[src/rtl/cti8_pkg.sv]
// Shared definitions for the CTI-8 fetch path: fetch FSM states, opcode
// length encoding and the PC power-up address.
package cti8_pkg;

  typedef enum logic [1:0] {
    FETCH_OP = 2'd0,
    FETCH_LO = 2'd1,
    FETCH_HI = 2'd2,
    HOLD     = 2'd3
  } fetch_state_t;

  localparam int LEN_MSB = 7;
  localparam int LEN_LSB = 6;

  localparam logic [1:0] LEN1 = 2'd1;
  localparam logic [1:0] LEN2 = 2'd2;
  localparam logic [1:0] LEN3 = 2'd3;

  localparam logic [15:0] RESET_PC_DEFAULT = 16'hFE00;

  // Length field 2'b11 is reserved and treated as a single-byte opcode.
  function automatic logic [1:0] instr_len(input logic [7:0] opcode);
    case (opcode[LEN_MSB:LEN_LSB])
      2'b10:   instr_len = LEN3;
      2'b01:   instr_len = LEN2;
      default: instr_len = LEN1;
    endcase
  endfunction

endpackage

[src/rtl/fetch_sequencer.sv]
// Instruction fetch stage: pulls opcode/operand bytes at the PC address and
// presents a complete instruction bundle to decode over valid/ready.
module fetch_sequencer
  import cti8_pkg::*;
#(
  parameter logic [15:0] RESET_PC = RESET_PC_DEFAULT
) (
  input  logic        clk,
  input  logic        rst_n,
  input  logic        clk_en,
  input  logic [15:0] pc_addr,
  output logic        pc_inc,
  output logic [15:0] mem_addr,
  output logic        mem_rd,
  input  logic [7:0]  mem_rdata,
  input  logic        mem_ready,
  input  logic        flush,
  output logic        ir_valid,
  input  logic        ir_ready,
  output logic [7:0]  ir_opcode,
  output logic [15:0] ir_operand,
  output logic [1:0]  ir_len,
  output logic [15:0] ir_pc
);

  fetch_state_t state_q, state_d;
  logic [7:0]   opcode_q, opcode_d;
  logic [15:0]  operand_q, operand_d;
  logic [1:0]   len_q, len_d;
  logic [15:0]  pc_q, pc_d;
  logic         valid_q, valid_d;

  logic         accept;
  logic [1:0]   op_len;

  // A byte is consumed (and the PC bumped) only on a live, unflushed read.
  assign mem_rd   = (state_q != HOLD);
  assign accept   = mem_rd & mem_ready & clk_en & ~flush;
  assign pc_inc   = accept;
  assign mem_addr = pc_addr;
  assign op_len   = instr_len(mem_rdata);

  always_comb begin
    state_d   = state_q;
    opcode_d  = opcode_q;
    operand_d = operand_q;
    len_d     = len_q;
    pc_d      = pc_q;
    valid_d   = valid_q;

    if (clk_en) begin
      if (flush) begin
        state_d = FETCH_OP;
        valid_d = 1'b0;
      end else begin
        case (state_q)
          FETCH_OP: begin
            if (accept) begin
              opcode_d  = mem_rdata;
              pc_d      = pc_addr;
              operand_d = 16'h0000;
              len_d     = op_len;
              if (op_len == LEN1) begin
                state_d = HOLD;
                valid_d = 1'b1;
              end else begin
                state_d = FETCH_LO;
              end
            end
          end
          FETCH_LO: begin
            if (accept) begin
              operand_d[7:0] = mem_rdata;
              if (len_q == LEN3) begin
                state_d = FETCH_HI;
              end else begin
                state_d = HOLD;
                valid_d = 1'b1;
              end
            end
          end
          FETCH_HI: begin
            if (accept) begin
              operand_d[15:8] = mem_rdata;
              state_d         = HOLD;
              valid_d         = 1'b1;
            end
          end
          HOLD: begin
            if (ir_ready) begin
              state_d = FETCH_OP;
              valid_d = 1'b0;
            end
          end
          default: begin
            state_d = FETCH_OP;
            valid_d = 1'b0;
          end
        endcase
      end
    end
  end

  always_ff @(posedge clk) begin
    if (!rst_n) begin
      state_q   <= FETCH_OP;
      opcode_q  <= 8'h00;
      operand_q <= 16'h0000;
      len_q     <= LEN1;
      pc_q      <= RESET_PC;
      valid_q   <= 1'b0;
    end else begin
      state_q   <= state_d;
      opcode_q  <= opcode_d;
      operand_q <= operand_d;
      len_q     <= len_d;
      pc_q      <= pc_d;
      valid_q   <= valid_d;
    end
  end

  assign ir_valid   = valid_q;
  assign ir_opcode  = opcode_q;
  assign ir_operand = operand_q;
  assign ir_len     = len_q;
  assign ir_pc      = pc_q;

endmodule

[config.mk]
export PLATFORM = asap7
export DESIGN_NAME = fetch_sequencer
export DESIGN_NICKNAME = d
export VERILOG_FILES = /design/src/rtl/cti8_pkg.sv /design/src/rtl/fetch_sequencer.sv
export SDC_FILE = /design/constraint.sdc
export NUM_CORES = 1
export LEC_CHECK = 0
export BUFFER_PORTS_ARGS = -buffer_cell BUFx4_ASAP7_75t_R
export CAP_MARGIN = 0
export CORE_MARGIN = 2
export CORE_UTILIZATION = 30
export CORNER = WC
export DETAILED_ROUTE_END_ITERATION = 8
export PLACE_DENSITY_LB_ADDON = 0.1
export SYNTH_ARGS = -nofsm -noshare
export SYNTH_HDL_FRONTEND = slang
export SYNTH_SLANG_ARGS = --single-unit
[constraint.sdc]
# times in ps, capacitances in fF
create_clock -name clk -period 1010 [get_ports clk]
set_input_delay 50.5 -clock clk [delete_from_list [all_inputs] [get_ports clk]]
set_output_delay 50.5 -clock clk [all_outputs]
set_load 2 [all_outputs]
After elaboration in Yosys (flattened, before gate mapping)
Index checks and enable logic that the tools add are counted.

Register bits: 45. Input port bits: 30. Output and inout port bits: 61. Word-level logic and storage cells: 57.

Equal/unequal tests: 17. Muxes and demuxes: 21. Bitwise logic cells: 4. Reductions and logical operators: 8.

Operator list (count): $pmux W8 S2 (2); $ne A3 B3 Y1 const B (6); $mux W16 (1); $reduce_and A5 Y1 (3); $mux W2 (6); $eq A2 B2 Y1 const B (4); $mux W1 (8); $mux W8 (1); $ne A2 B2 Y1 const B (4); $pmux W2 S4 (1); $reduce_and A7 Y1 (1); $eq A2 B1 Y1 const B (3); $pmux W1 S4 (1); $pmux W2 S2 (1); $reduce_and A4 Y1 (1); $reduce_bool A2 Y1 (2); $and A1 B1 Y1 (3); $logic_not A2 Y1 (1); $not A1 Y1 (1).

Depth between registers and ports, before layout
Gate-level depths: netlist of run 1.

Depth in word-level cells: 7. Gate-level depth with buffers: 7. Mapped depth without buffers: 5.

Least setup slack after synthesis of run 1
Ideal clock, no wire load.

Path kind: reg-to-reg. Start: register state_q[1]. End: register opcode_q[7], in the netlist ir_opcode[7]. Setup time: 26.8 ps. Arrival: 346.2 ps. Required time: 983.2 ps. Setup slack: 636.9 ps. Stages on the path, launching flop included: 8. Buffers on the path: 3. Period minus slack after synthesis: 373.1 ps. Cell sequence: DFFHQNx1 -> INVx3 -> OR4x1 -> BUFx6f -> BUFx12f -> NAND2x1 -> OA211x2 -> BUFx6f.

Longest elaborated chain between the ends: 5. Elaborated cells between the ends (all ways): 6. Classes of those cells: 1 x eq/ne; 3 x bitwise; 2 x reduce/logical.

RTL lines: start, declared (RTL line fetch_sequencer.sv:26) `fetch_state_t state_q, state_d;`; start signal, assigned (RTL line fetch_sequencer.sv:113) `state_q <= state_d;`; $ne A2 B2 Y1 (RTL line fetch_sequencer.sv:37) `assign mem_rd = (state_q != HOLD);`; $and A1 B1 Y1 (3 in a row) (RTL line fetch_sequencer.sv:38) `assign accept = mem_rd & mem_ready & clk_en & ~flush;`; $reduce_and A4 Y1 (no source line) *; end signal, assigned (RTL line fetch_sequencer.sv:114) `opcode_q <= opcode_d;`; end, declared (RTL line fetch_sequencer.sv:27) `logic [7:0] opcode_q, opcode_d;`.

Every way passes the cells marked *; elsewhere a longest branch is shown, timed or not. A chain may end at the register's enable or synchronous reset.

Final worst setup path of run 1
Start: register state_q[0]. End: register opcode_q[1], in the netlist ir_opcode[1].

Same word-level chain as after synthesis.

==> results of run 1 <==
## flip-flops by register name, indices dropped and copies added (netlist names)
name and cells:
state_q 2, ir_operand 16, ir_opcode 8, ir_valid 1, ir_len 2, ir_pc 16
## report_power, final
group	total (mW)	leakage, nW	switching, mW	internal [mW]
registers	0.0442	122	0.000954	0.0431
clock network	0.0232	12.5	0.0148	0.00844
logic	0.0149	484	0.00650	0.00791
total	0.0823	618	0.0222	0.0595
## cell families after synthesis
logic type             count (synthesis)
XOR/XNOR                               1
AND/OR/NAND/NOR                       80
AO/OA/AOI/OAI                         46
buffers and inverters                 95
flip-flops                            45
## cell usage in the layout (no fill, tap or decap)
master and instances:
BUFx4 90, INVx1 47, DFFHQNx1 45, NOR2x1 24, NAND2x1 19, OA21x2 18, AND3x1 17, OA211x2 17
BUFx2 12, AND2x2 11, OAI21x1 8, AND4x1 4, OR3x1 3, INVx3 2, INVx5 2, INVx2 1
OR4x1 1, NOR3x1 1, AOI22x1 1, XOR2x2 1, AOI211x1 1, AOI21x1 1, BUFx10 1, BUFx3 1
## routing by layer
| metal | routed length [µm] | GRT usage (%) | vias to the layer above | part of all wire [%] |
|---|---|---|---|---|
| M5 | 43 | 1.70 | 0 | 5.9 |
| M6 | 0 | 0 | 0 | 0 |
| M7 | 0 | 0 | - | 0 |
| M1 | - | - | 921 | - |
| M4 | 70 | 2.50 | 56 | 9.5 |
| M2 | 288 | 8.55 | 1107 | 39 |
| M3 | 331 | 8.01 | 126 | 45 |
## stage by stage
stage | power (mW) | instance area (µm²) | hold slack, ps | std cells | worst slack, ps
CTS | 0.0835 | 40.6 | 4.42 | 404 | 558
finish | 0.0823 | 40.6 | 8.32 | 404 | 561
global route | 0.0854 | 40.6 | 0.821 | 404 | 540
detailed placement | 0.0607 | 39.4 | 79.6 | 389 | 581
global placement | 0.0607 | 39.4 | 78.8 | 389 | 585
floorplan | 0.0568 | 33.0 | 62.4 | 267 | 637
## worst max path at each step
stage / from / endpoint / slack, ps
5_1_grt: state_q[0] / ir_opcode[5] / 540
3_5_place_dp: state_q[0] / ir_len[0] / 581
6_report: state_q[0] / ir_opcode[1] / 561
4_1_cts: state_q[0] / pc_inc / 558
2_1_floorplan: state_q[1] / ir_opcode[7] / 637
3_3_place_gp: state_q[0] / ir_len[0] / 585
## worst register-to-register path, stage by stage (launching register included)
cell and delay [ps]:
DFFHQNx1 129, INVx3 43, OR4x1 60, BUFx3 87, NAND2x1 64, OA211x2 46
## cell type report
| cell class | count | area share (%) |
|---|---|---|
| inverter | 50 | 5.56 |
| multi-input combinational | 127 | 30.7 |
| timing repair buffer | 98 | 24.1 |
| clock buffer | 6 | 1.40 |
| tap | 76 | 5.45 |
| sequential | 45 | 32.3 |
| clock inverter | 2 | 0.502 |
## what timing repair did
item,CTS,global route
resized for setup,0,0
endpoints found under the hold margin,7,0
hold buffers,7,0
setup endpoints to repair,0,0
==> impl_summary.md, run 1 <==
Final layout
For this run, the share of the core covered by cells in the final layout is about two fifths. Summing all multi-input logic gate instances after layout gives about 12 µm². The sequential cell area is 13.1 µm². The net count of the finished layout is around 360. The filler cells instantiated in the layout total roughly 590. Compared with the post-synthesis result, the final layout area differs by 23.0%. The fraction of layout instances using a drive strength above 1 is between 40% and 50%.

The repair_antennas step left the layout with diodes totalling 0.

Worst setup path
The number of cells traversed by the worst register-to-register path is 5. The endpoint of the lowest-slack register-to-register path is ir_opcode[1]. The setup slack of the most critical reg-to-reg path is 561 ps.

The kind of cell with the highest combined delay along the critical path is buffers and inverters. The number of gates on the worst path with buffers counted is 5. The category of the worst setup path capture point is a flop. The origin of the critical flop-to-flop path is state_q[0].

The critical path contains buffers and inverters numbering 2 combined. The critical path's largest stage delay is 129 ps. Traced cell by cell, the critical path runs through INVx3, OR4x1, BUFx3, NAND2x1, OA211x2. The worst setup path is launched from a flop.

Along the worst path, the maximum fanout reaches around 50. The arrival time at the worst endpoint is about 510 ps. The slowest stage of the critical path is the DFFHQNx1 cell. The classification of the worst setup path is flop to flop.

STA puts the critical path data required time at between 1000 and 1500 ps.

Clock tree
The clock slew seen by the registers of the worst setup and hold paths is between 60 and 70 ps. At the later pin of the worst-skew pair, clock insertion delay measures 85 ps. TritonCTS created 5 clock buffers. The CTS sink count is 45. The maximum buffer depth of the clock tree is 2. The clock root buffer is BUFx2.

The count of H-tree levels built during CTS is 2. The CTS tree is built. The number of setup buffers added after CTS is 0.

Timing
The final hold violation count came to 0. Summed over all failing endpoints, the final setup total negative slack is 0 ps. The setup skew after layout is 8.46 ps.

The time the worst path needs with I/O delays and setup is 449 ps. Setup violations remaining at the end of the flow were counted as 0. The final number of max-transition violations is 0. Of the available clock period, the critical path in the final layout requires ~44%.

Derived from the worst setup path, the maximum achievable clock frequency is 2.23 GHz. Setup repair after global routing left no endpoint under its margin. For the pin with the worst max-slew slack, the measured transition is 235 ps.

The tightest slew margin relative to the limit is a little over a quarter.

Place
Summed over all nets, the half-perimeter wirelength after detailed placement is 555 µm. The last weighted congestion value of the routability-driven placer is ~0.52. During placement, the flow inserted port buffers numbering 90.

Global route
For this run the aggregate overflow at the end of global routing stands at 0. The maximum number of pins on one net before global-route repair is 52. The first global-routing pass estimated 1140 µm of wire.

Global routing consumed, over all layers together, between 4 and 5% of the routing resources. The number of global-route vias before repair is about 2200.

Detailed routing
In the routed layout, each cell is associated on average with a via count of around 5.5. The post-detailed-routing wire length is 733 µm. The routed layout has between 2000 and 2500 vias. The detail route stage leaves a number of antenna-violating nets equal to 0. The first routing iteration left 25 violations.

The total iterations of the first detailed-routing run is 2. After detailed routing, the number of remaining DRC violations is 0. The average wire per standard cell is about 1.8 µm.

Hold path
The origin of the worst min-delay path is mem_rdata[7]. The worst hold path terminates at ir_len[0]. The worst hold path depth is 3. The worst hold path belongs to the class primary input to flop.

Synth
After Yosys synthesis, XOR and XNOR cells account for less than 1% of the synthesized area. By area the synthesized netlist is led by DFFHQNx1 (40%), BUFx6f (8.8%), NOR2x1 (6.4%), INVx1 (6.2%), OA211x2 (6.0%). Synthesis produced a netlist whose cell count is ~270. The mapped cell area is ~33 µm². The average cell area after synthesis is around 0.12 µm². The post-synth net total is just under 300. In this run the biggest area consumer among cell types represents 39.7% of the synthesized area.

The distinct cell type count of the synthesized netlist is 23. The post-synthesis cell type with the largest combined area is DFFHQNx1. After synthesis, the most frequently instantiated cells are INVx1 (47), DFFHQNx1 (45), NOR2x1 (24). Counting flops with an async set or reset pin after synthesis yields a share of 0%. The most common flop cell mapped by yosys is DFFHQNx1.

The number of synthesized register bits is 45. By instance count, the leading cell after synthesis is INVx1. The share of the Yosys chip area taken by registers is 39.7%. The adder-cell share of the synthesized area is 0%. Summing the areas of all compound-gate instances in the mapped netlist gives approximately 16% of the synthesized area. Summing the areas of all and, or, nand and nor instances in the mapped netlist gives 21.6% of the synthesized area. For this run, the number of Yosys warnings is 1. The dominant combinational cell family by area after synthesis is buffers and inverters.

Floorplanning
The floorplan step defined a die boundary enclosing 210 µm². The die boundary height is 14.5 µm. For this design the top-level I/O count stands at between 90 and 100. The effective utilization at floorplan is between 30% and 40%.

The die outline width is 14.5 µm. The core region is 107 µm². The floorplan has 38 rows.

Pwr
Summed over all cells, the static leakage comes to about 600 nW. The worst-case IR drop observed on VDD is roughly 690 µV. The power density over the cells is a little over 2000 nW/µm².

Outcome
The run finished with clean final reports.

Run
The number of violations of the max-capacitance limit is 0.
Power figures use the tool's default switching activity.
==> inputs of run 2 (changes only) <==
==> constraint.sdc (replaced) <==
# times in ps, capacitances in fF
create_clock -name clk -period 380 [get_ports clk]
set_input_delay 19 -clock clk [delete_from_list [all_inputs] [get_ports clk]]
set_output_delay 19 -clock clk [all_outputs]
set_load 2 [all_outputs]
==> run 2 against run 1 <==
  * Non-clock buffer count up 40
  * Die area did not move
  * Power grew to 2.7 times the previous value
  * Cell count grew 9.9%
  * Global-route usage is 0.22 points higher
  * Register-to-register slack got worse by 550 ps
  * Core utilization up 2.9 points
  * Worst setup slack worse by 550 ps
  * Via count rose by 7.2%
==> impl_summary.md, run 2 (synthesis gave the netlist of run 1 again) <==
Worst setup path
The endpoint of the lowest-slack register-to-register path is ir_opcode[5]. The classification of the worst setup path is flop to flop. The setup slack of the most critical reg-to-reg path is 7 ps (-554 ps).

The cell type with the highest occurrence count on the critical path is BUFx3. The data required time of the worst path is 442 ps (-632 ps). The signal on the critical path passes through BUFx3, INVx3, OR4x1, BUFx3, NAND2x1, OA211x2. The number of buffers and inverters on the critical path was 3 (+1). The critical path's largest stage delay was 106 ps (-23 ps).

The origin of the critical flop-to-flop path is state_q[1]. The arrival time at the worst endpoint came to 435 ps (-78 ps). STA classifies the critical path startpoint as a flop.

The number of cells traversed by the worst register-to-register path is 6 (+1). The slowest stage of the critical path belongs to the cell DFFHQNx1. The top fanout value on the critical path was 14 (-73%). The cell type group with the largest total delay on the critical path is buffers and inverters. The worst setup path is captured at a flop.

Pwr
The leakage power is 674 nW (+9.0%). The switching power was 0.0584 mW (+160%). The switching share of power came to 26.6% (-0.41 points). The worst-case vdd ir drop is 1790 µV (+160%). The internal power consumption is 0.161 mW (+170%). The combinational power share is 20.2% (+2.1 points). The part of the total power dissipated in the clock network was 26.6% (-1.6 points). The sequential share of power is 53.2% (-0.5 points). The power density over the cells came to 5020 nW/µm² (+150%).

Timing
The final setup violation count is 0 (unchanged). The setup skew after layout came to 9.01 ps (+0.551 ps). Setup repair after global routing could not meet its margin everywhere. The final hold violation count came to 0 (unchanged). The tightest slew margin relative to the limit is 53.0% (+26 points). The final number of max-transition violations is 0 (unchanged). The transition time at the pin with the least slew margin is 150 ps (-84.5 ps). The upper clock frequency limit is 2.68 GHz (+20%).

The post-route clock period utilization is 98.1% (+54 points). The time the worst path needs with I/O delays and setup is 373 ps (-76.3 ps). The setup slack of the critical path after layout came to 7.23 ps (-554 ps).

Floorplanning
The number of ports placed on the die boundary was 91 (unchanged). The full die area was 210 µm² (unchanged). The effective utilization at floorplan is 30.9% (unchanged).

The die outline width is 14.5 µm (unchanged). The core box area came to 107 µm² (unchanged). The die boundary height is 14.5 µm (unchanged). The placement row count is 38 (unchanged).

Final layout
The final instance area is 43.8 µm² (+7.7%). The number of diodes is 0 (unchanged). In the layout the commonest cells are BUFx4 (91), INVx1 (47), BUFx2 (45), DFFHQNx1 (45), NOR2x1 (24).

Leaving out fill and tap cells, the most frequent cell in the layout is BUFx4. The final net count is 397 (+11%). The fraction of layout instances using a drive strength above 1 was 53.3% (+5.7 points). The sequential cell area is 13.1 µm² (unchanged). The multi-input combinational cell area is 12.5 µm² (unchanged). The number of filler cells placed in the layout is 559 (-4.4%).

The synthesis-to-finish area growth is 32.5%. The number of standard cells in the layout, taps in and fillers out is 444 (+9.9%).

Global route
The global-route wire length before repair is 1210 µm (+5.9%). The aggregate global routing overflow is 0 (unchanged). The number of global-route vias before repair is 2330 (+6.0%).

The overall routing resource usage is 4.45% (+0.22 points). The maximum number of pins on one net before global-route repair is 45 (-13%).

Clock tree
The tree is rooted in a BUFx2. The maximum buffer depth of the clock tree is 2 (unchanged). The number of buffers created by CTS is 5 (unchanged). The clock slew seen by the registers of the worst setup and hold paths is 67 ps (-2 ps). TritonCTS built the clock tree.

The CTS sink count came to 45 (unchanged). The insertion delay of the later-clocked pin in the worst-skew pair was 84 ps (about the same). The count of H-tree levels built during CTS was 2 (unchanged).

Detailed routing
The vias after detailed routing is 2370 (+7.2%). The total iterations of the first detailed-routing run is 4 (+2). The number of routed nets with antenna violations is 0 (unchanged). The number of DRC violations after detailed routing is 0 (unchanged). The via-per-instance ratio is 5.34 (-2.4%). The average wire per standard cell is 1.76 µm (-3.1%). The number of design-rule violations left by the first detailed-router iteration is 8 (-68%). The post-detailed-routing wire length is 781 µm (+6.5%).

Hold path
The origin of the worst min-delay path is rst_n. The type of the worst min-delay path is primary input to flop. The sink of the worst hold path is ir_pc[9]. The worst hold path depth is 2 (-1).

Run
The number of violations of the max-capacitance limit was 0 (unchanged).

Place
The cell count after placement is 395 (+1.5%). The last weighted congestion value of the routability-driven placer was 0.509 (-1.6%). The total of buffers placed on input and output ports is 90 (unchanged). The post-placement cell area is 39.9 µm² (+1.4%).

The post-DP HPWL was 567 µm (+2.1%). The minimum setup slack after placement came to 24.2 ps (-557 ps).

Outcome
The run finished with clean final reports.
## run 2: metal layers
metal	up-vias	wire, µm	share of wire [%]	GRT usage [%]
M1	1001	-	-	-
M2	1198	299	38	8.87
M3	118	354	45	8.46
M4	53	79	10	2.75
M5	0	48	6.1	1.80
M6	0	0	0	0
M7	-	0	0	0
## run 2: how the worst max path moves through the flow
stage	start	depth (start not counted)	endpoint
6_report	state_q[1]	6	ir_opcode[5]
5_1_grt	state_q[1]	6	ir_opcode[5]
3_3_place_gp	state_q[1]	5	ir_pc[0]
3_5_place_dp	state_q[1]	5	ir_opcode[3]
4_1_cts	state_q[1]	6	ir_opcode[5]
2_1_floorplan	state_q[1]	7	ir_opcode[7]
## run 2: power groups by stage
stage          combinational [mW]  sequential [mW]  clock, mW
2_1_floorplan              0.0285            0.122          0
3_3_place_gp               0.0392            0.122          0
3_5_place_dp               0.0392            0.122          0
4_1_cts                    0.0448            0.117     0.0603
5_1_grt                    0.0473            0.117     0.0634
6_report                   0.0445            0.117     0.0585
## run 2: layout make-up
cell class / instances / area share [%]
timing repair buffer: 138 / 29.6
multi-input combinational: 127 / 28.5
clock buffer: 6 / 1.30
sequential: 45 / 30.0
tap: 76 / 5.06
inverter: 50 / 5.16
clock inverter: 2 / 0.333
## run 2: stage by stage
step,setup TNS (ps),utilization [%],hold WS [ps],total power [mW]
after floorplan,0,-,30.9,0.150
after detailed placement,0,37.3,72.5,0.161
final,0,40.9,6.31,0.220
after CTS,0,40.7,1.67,0.222
after global routing,-24.4,40.9,2.77,0.228
after global placement,0,37.3,71.9,0.161
## run 2: worst reg2reg max path, stage delays in order, from the launching register on
cell	delay, ps
DFFHQNx1	106
BUFx3	41
INVx3	11
OR4x1	71
BUFx3	56
NAND2x1	26
OA211x2	41
## run 2: repair_timing
action | in CTS | in global routing
gates cloned | 0 | 1
resized for setup | 0 | 3
hold endpoints to repair | 39 | 0
setup endpoints to repair | 1 | 22
hold buffers | 34 | 0
pin swaps | 0 | 1
setup buffers | 5 | 1
==> inputs of run 3 (changes only) <==
--- a/config.mk
+++ b/config.mk
@@ -12,6 +12,7 @@
 export CORNER = WC
 export DETAILED_ROUTE_END_ITERATION = 8
 export PLACE_DENSITY_LB_ADDON = 0.1
+export SETUP_SLACK_MARGIN = 30.0
 export SYNTH_ARGS = -nofsm -noshare
 export SYNTH_HDL_FRONTEND = slang
 export SYNTH_SLANG_ARGS = --single-unit
==> run 3 against run 2 <==
  * Highest routed layer unchanged
  * Critical path depth is the same
  * Worst hold slack lost 1.8 ps
  * Clock skew shrank 0.26 ps
  * Routed wire length grew 4.7%
  * First-iteration DRC count grew to 3.3 times the previous value
  * Cell count grew 1.4%
  * Core utilization grew 1.7 points
  * Power grew 26%
==> impl_summary.md, run 3 (synthesis gave the netlist of run 1 again) <==
Timing
The transition time at the pin with the least slew margin was 95.6 ps (-54.9 ps). The upper clock frequency limit came to 2.77 GHz (+3.1%). The tightest slew margin relative to the limit came to 70.1% (+17 points). Setup repair after global routing could not meet its margin everywhere. The final hold violation count came to 0 (unchanged).

The final number of max-transition violations came to 0 (unchanged). The post-route clock period utilization is 95.1% (-3.0 points). The setup slack of the critical path after layout was 18.5 ps (+11.3 ps). The final setup violation count is 0 (unchanged). The time the worst path needs with I/O delays and setup is 361 ps (-11.3 ps).

The total negative slack for setup checks is 0 ps (unchanged). The setup skew after layout is 8.75 ps (-0.263 ps).

Worst setup path
STA classifies the critical path endpoint as a flop. The origin of the critical flop-to-flop path is state_q[1]. The number of cells traversed by the worst register-to-register path is 6 (unchanged). By startpoint and endpoint, the worst setup path is classified as flop to flop. The endpoint of the lowest-slack register-to-register path is ir_opcode[6].

The critical path's largest stage delay is 105 ps (about the same). The top fanout value on the critical path was 25 (+11). The cell type group with the largest total delay on the critical path is buffers and inverters. The signal on the critical path passes through BUFx3, INVx3, OR4x1, BUFx6f, BUFx10, OA211x2.

The setup slack of the most critical reg-to-reg path came to 19 ps (+11 ps). The slowest stage cell on the critical path is DFFHQNx1. The arrival time at the worst endpoint is 450 ps (+15 ps). The data required time of the worst path is 468 ps (+26 ps).

The critical path starts at state_q[1]. The number of buffers and inverters on the critical path is 4 (+1). The critical path launch point type is a flop.

Outcome
The run finished with clean final reports.

Final layout
The final net count is 403 (+1.5%). The commonest non-fill, non-tap cell in the layout is BUFx4. The number of diodes was 0 (unchanged). The synthesis-to-finish area growth is 38.1%. The top cell types in the final layout, fill and taps aside, are BUFx4 (90), BUFx2 (50), INVx1 (47). The fraction of layout instances using a drive strength above 1 is 54.3% (+1.0 points).

Clock tree
The clock root buffer is BUFx2. The insertion delay of the later-clocked pin in the worst-skew pair was 86 ps (+2 ps). The clock slew seen by the registers of the worst setup and hold paths is 73 ps (+6 ps). The count of H-tree levels built during CTS is 2 (unchanged). The maximum buffer depth of the clock tree is 2 (unchanged).

The CTS tree is built. The CTS sink count is 45 (unchanged). The number of buffers created by CTS is 5 (unchanged).

Place
The last weighted congestion value of the routability-driven placer was 0.515 (+1.1%). The total of buffers placed on input and output ports is 90 (unchanged). The post-DP HPWL was 558 µm (-1.6%). The minimum setup slack after placement is 31.1 ps (+6.92 ps).

Floorplanning
The effective utilization at floorplan is 30.9% (unchanged). The placement row count was 38 (unchanged). The core box area came to 107 µm² (unchanged). The number of ports placed on the die boundary is 91 (unchanged). The die outline width came to 14.5 µm (unchanged). The full die area is 210 µm² (unchanged). The die boundary height is 14.5 µm (unchanged).

Pwr
The worst-case vdd ir drop is 2170 µV (+21%). The leakage power is 717 nW (+6.4%). The power density over the cells was 6070 nW/µm² (+21%).

Global route
The overall routing resource usage is 4.67% (+0.21 points). The aggregate global routing overflow was 0 (unchanged). The global-route wire length before repair was 1260 µm (+4.0%). The maximum number of pins on one net before global-route repair is 26 (-42%).

The number of global-route vias before repair came to 2354 (+1.0%).

Hold path
The startpoint identified for the worst hold timing path is mem_rdata[6]. The worst hold path depth was 5 (+3). The type of the worst min-delay path is primary input to flop. The sink of the worst hold path is ir_len[0].

Run
The number of violations of the max-capacitance limit is 0 (unchanged).

Detailed routing
The vias after detailed routing was 2471 (+4.3%). The via-per-instance ratio came to 5.49 (+2.9%). The average wire per standard cell came to 1.82 µm (+3.3%). The number of DRC violations after detailed routing is 0 (unchanged). The post-detailed-routing wire length was 818 µm (+4.7%). The total iterations of the first detailed-routing run is 4 (unchanged). The number of routed nets with antenna violations is 0 (unchanged).

The number of design-rule violations left by the first detailed-router iteration is 26 (+18).
-- run 3: metal layers --
layer / global-route usage, % / wire, µm
M2: 9.40 / 314
M3: 8.97 / 371
M4: 2.75 / 81
M5: 1.76 / 52
M6: 0 / 0
M7: 0 / 0
-- run 3: through the flow --
stage          cells  hold slack (ps)  cell area (µm²)  utilization (%)  total power, mW
2_1_floorplan    267             30.9             33.1                -            0.150
3_3_place_gp     395             71.4             39.9             37.4            0.161
3_5_place_dp     395             71.8             39.9             37.4            0.161
4_1_cts          448             1.18             45.3             42.3            0.279
5_1_grt          450            0.351             45.6             42.7            0.284
6_report         450             4.53             45.6             42.7            0.277
-- run 3: worst max path at each step --
stage,end,slack [ps],depth (start not counted)
after floorplan,ir_opcode[7],7,7
after global placement,ir_pc[1],33,5
after detailed placement,ir_pc[0],31,5
after CTS,ir_opcode[6],12,7
after global routing,ir_opcode[6],6,7
final,ir_opcode[6],19,6
-- run 3: tightest hold or removal path, cell delays in order --
cell	delay [ps]
BUFx2	19
BUFx4	36
INVx1	15
NOR3x1	20
OAI21x1	14
-- run 3: timing repair --
| item | CTS | global route |
|---|---|---|
| setup endpoints to repair | 27 | 27 |
| pin swaps | 1 | 5 |
| endpoints found under the hold margin | 43 | 0 |
| hold buffers | 38 | 0 |
| resized for setup | 10 | 4 |
| setup buffers | 4 | 2 |
| gates cloned | 3 | 0 |
-- run 3: area by class of cell --
cell class	instances	area [µm²]
Multi-Input combinational cell	127	12.6
Sequential cell	45	13.1
Tap cell	76	2.22
Clock buffer	8	1.68
Inverter	50	2.26
Fill cell	566	61.3
Timing Repair Buffer	144	13.8
-- run 3: power by group --
| group | switching, mW | internal, mW | leakage, nW | total, mW |
|---|---|---|---|---|
| logic | 0.0195 | 0.0265 | 560 | 0.0465 |
| clock network | 0.0405 | 0.0727 | 34.4 | 0.113 |
| registers | 0.00229 | 0.115 | 122 | 0.117 |
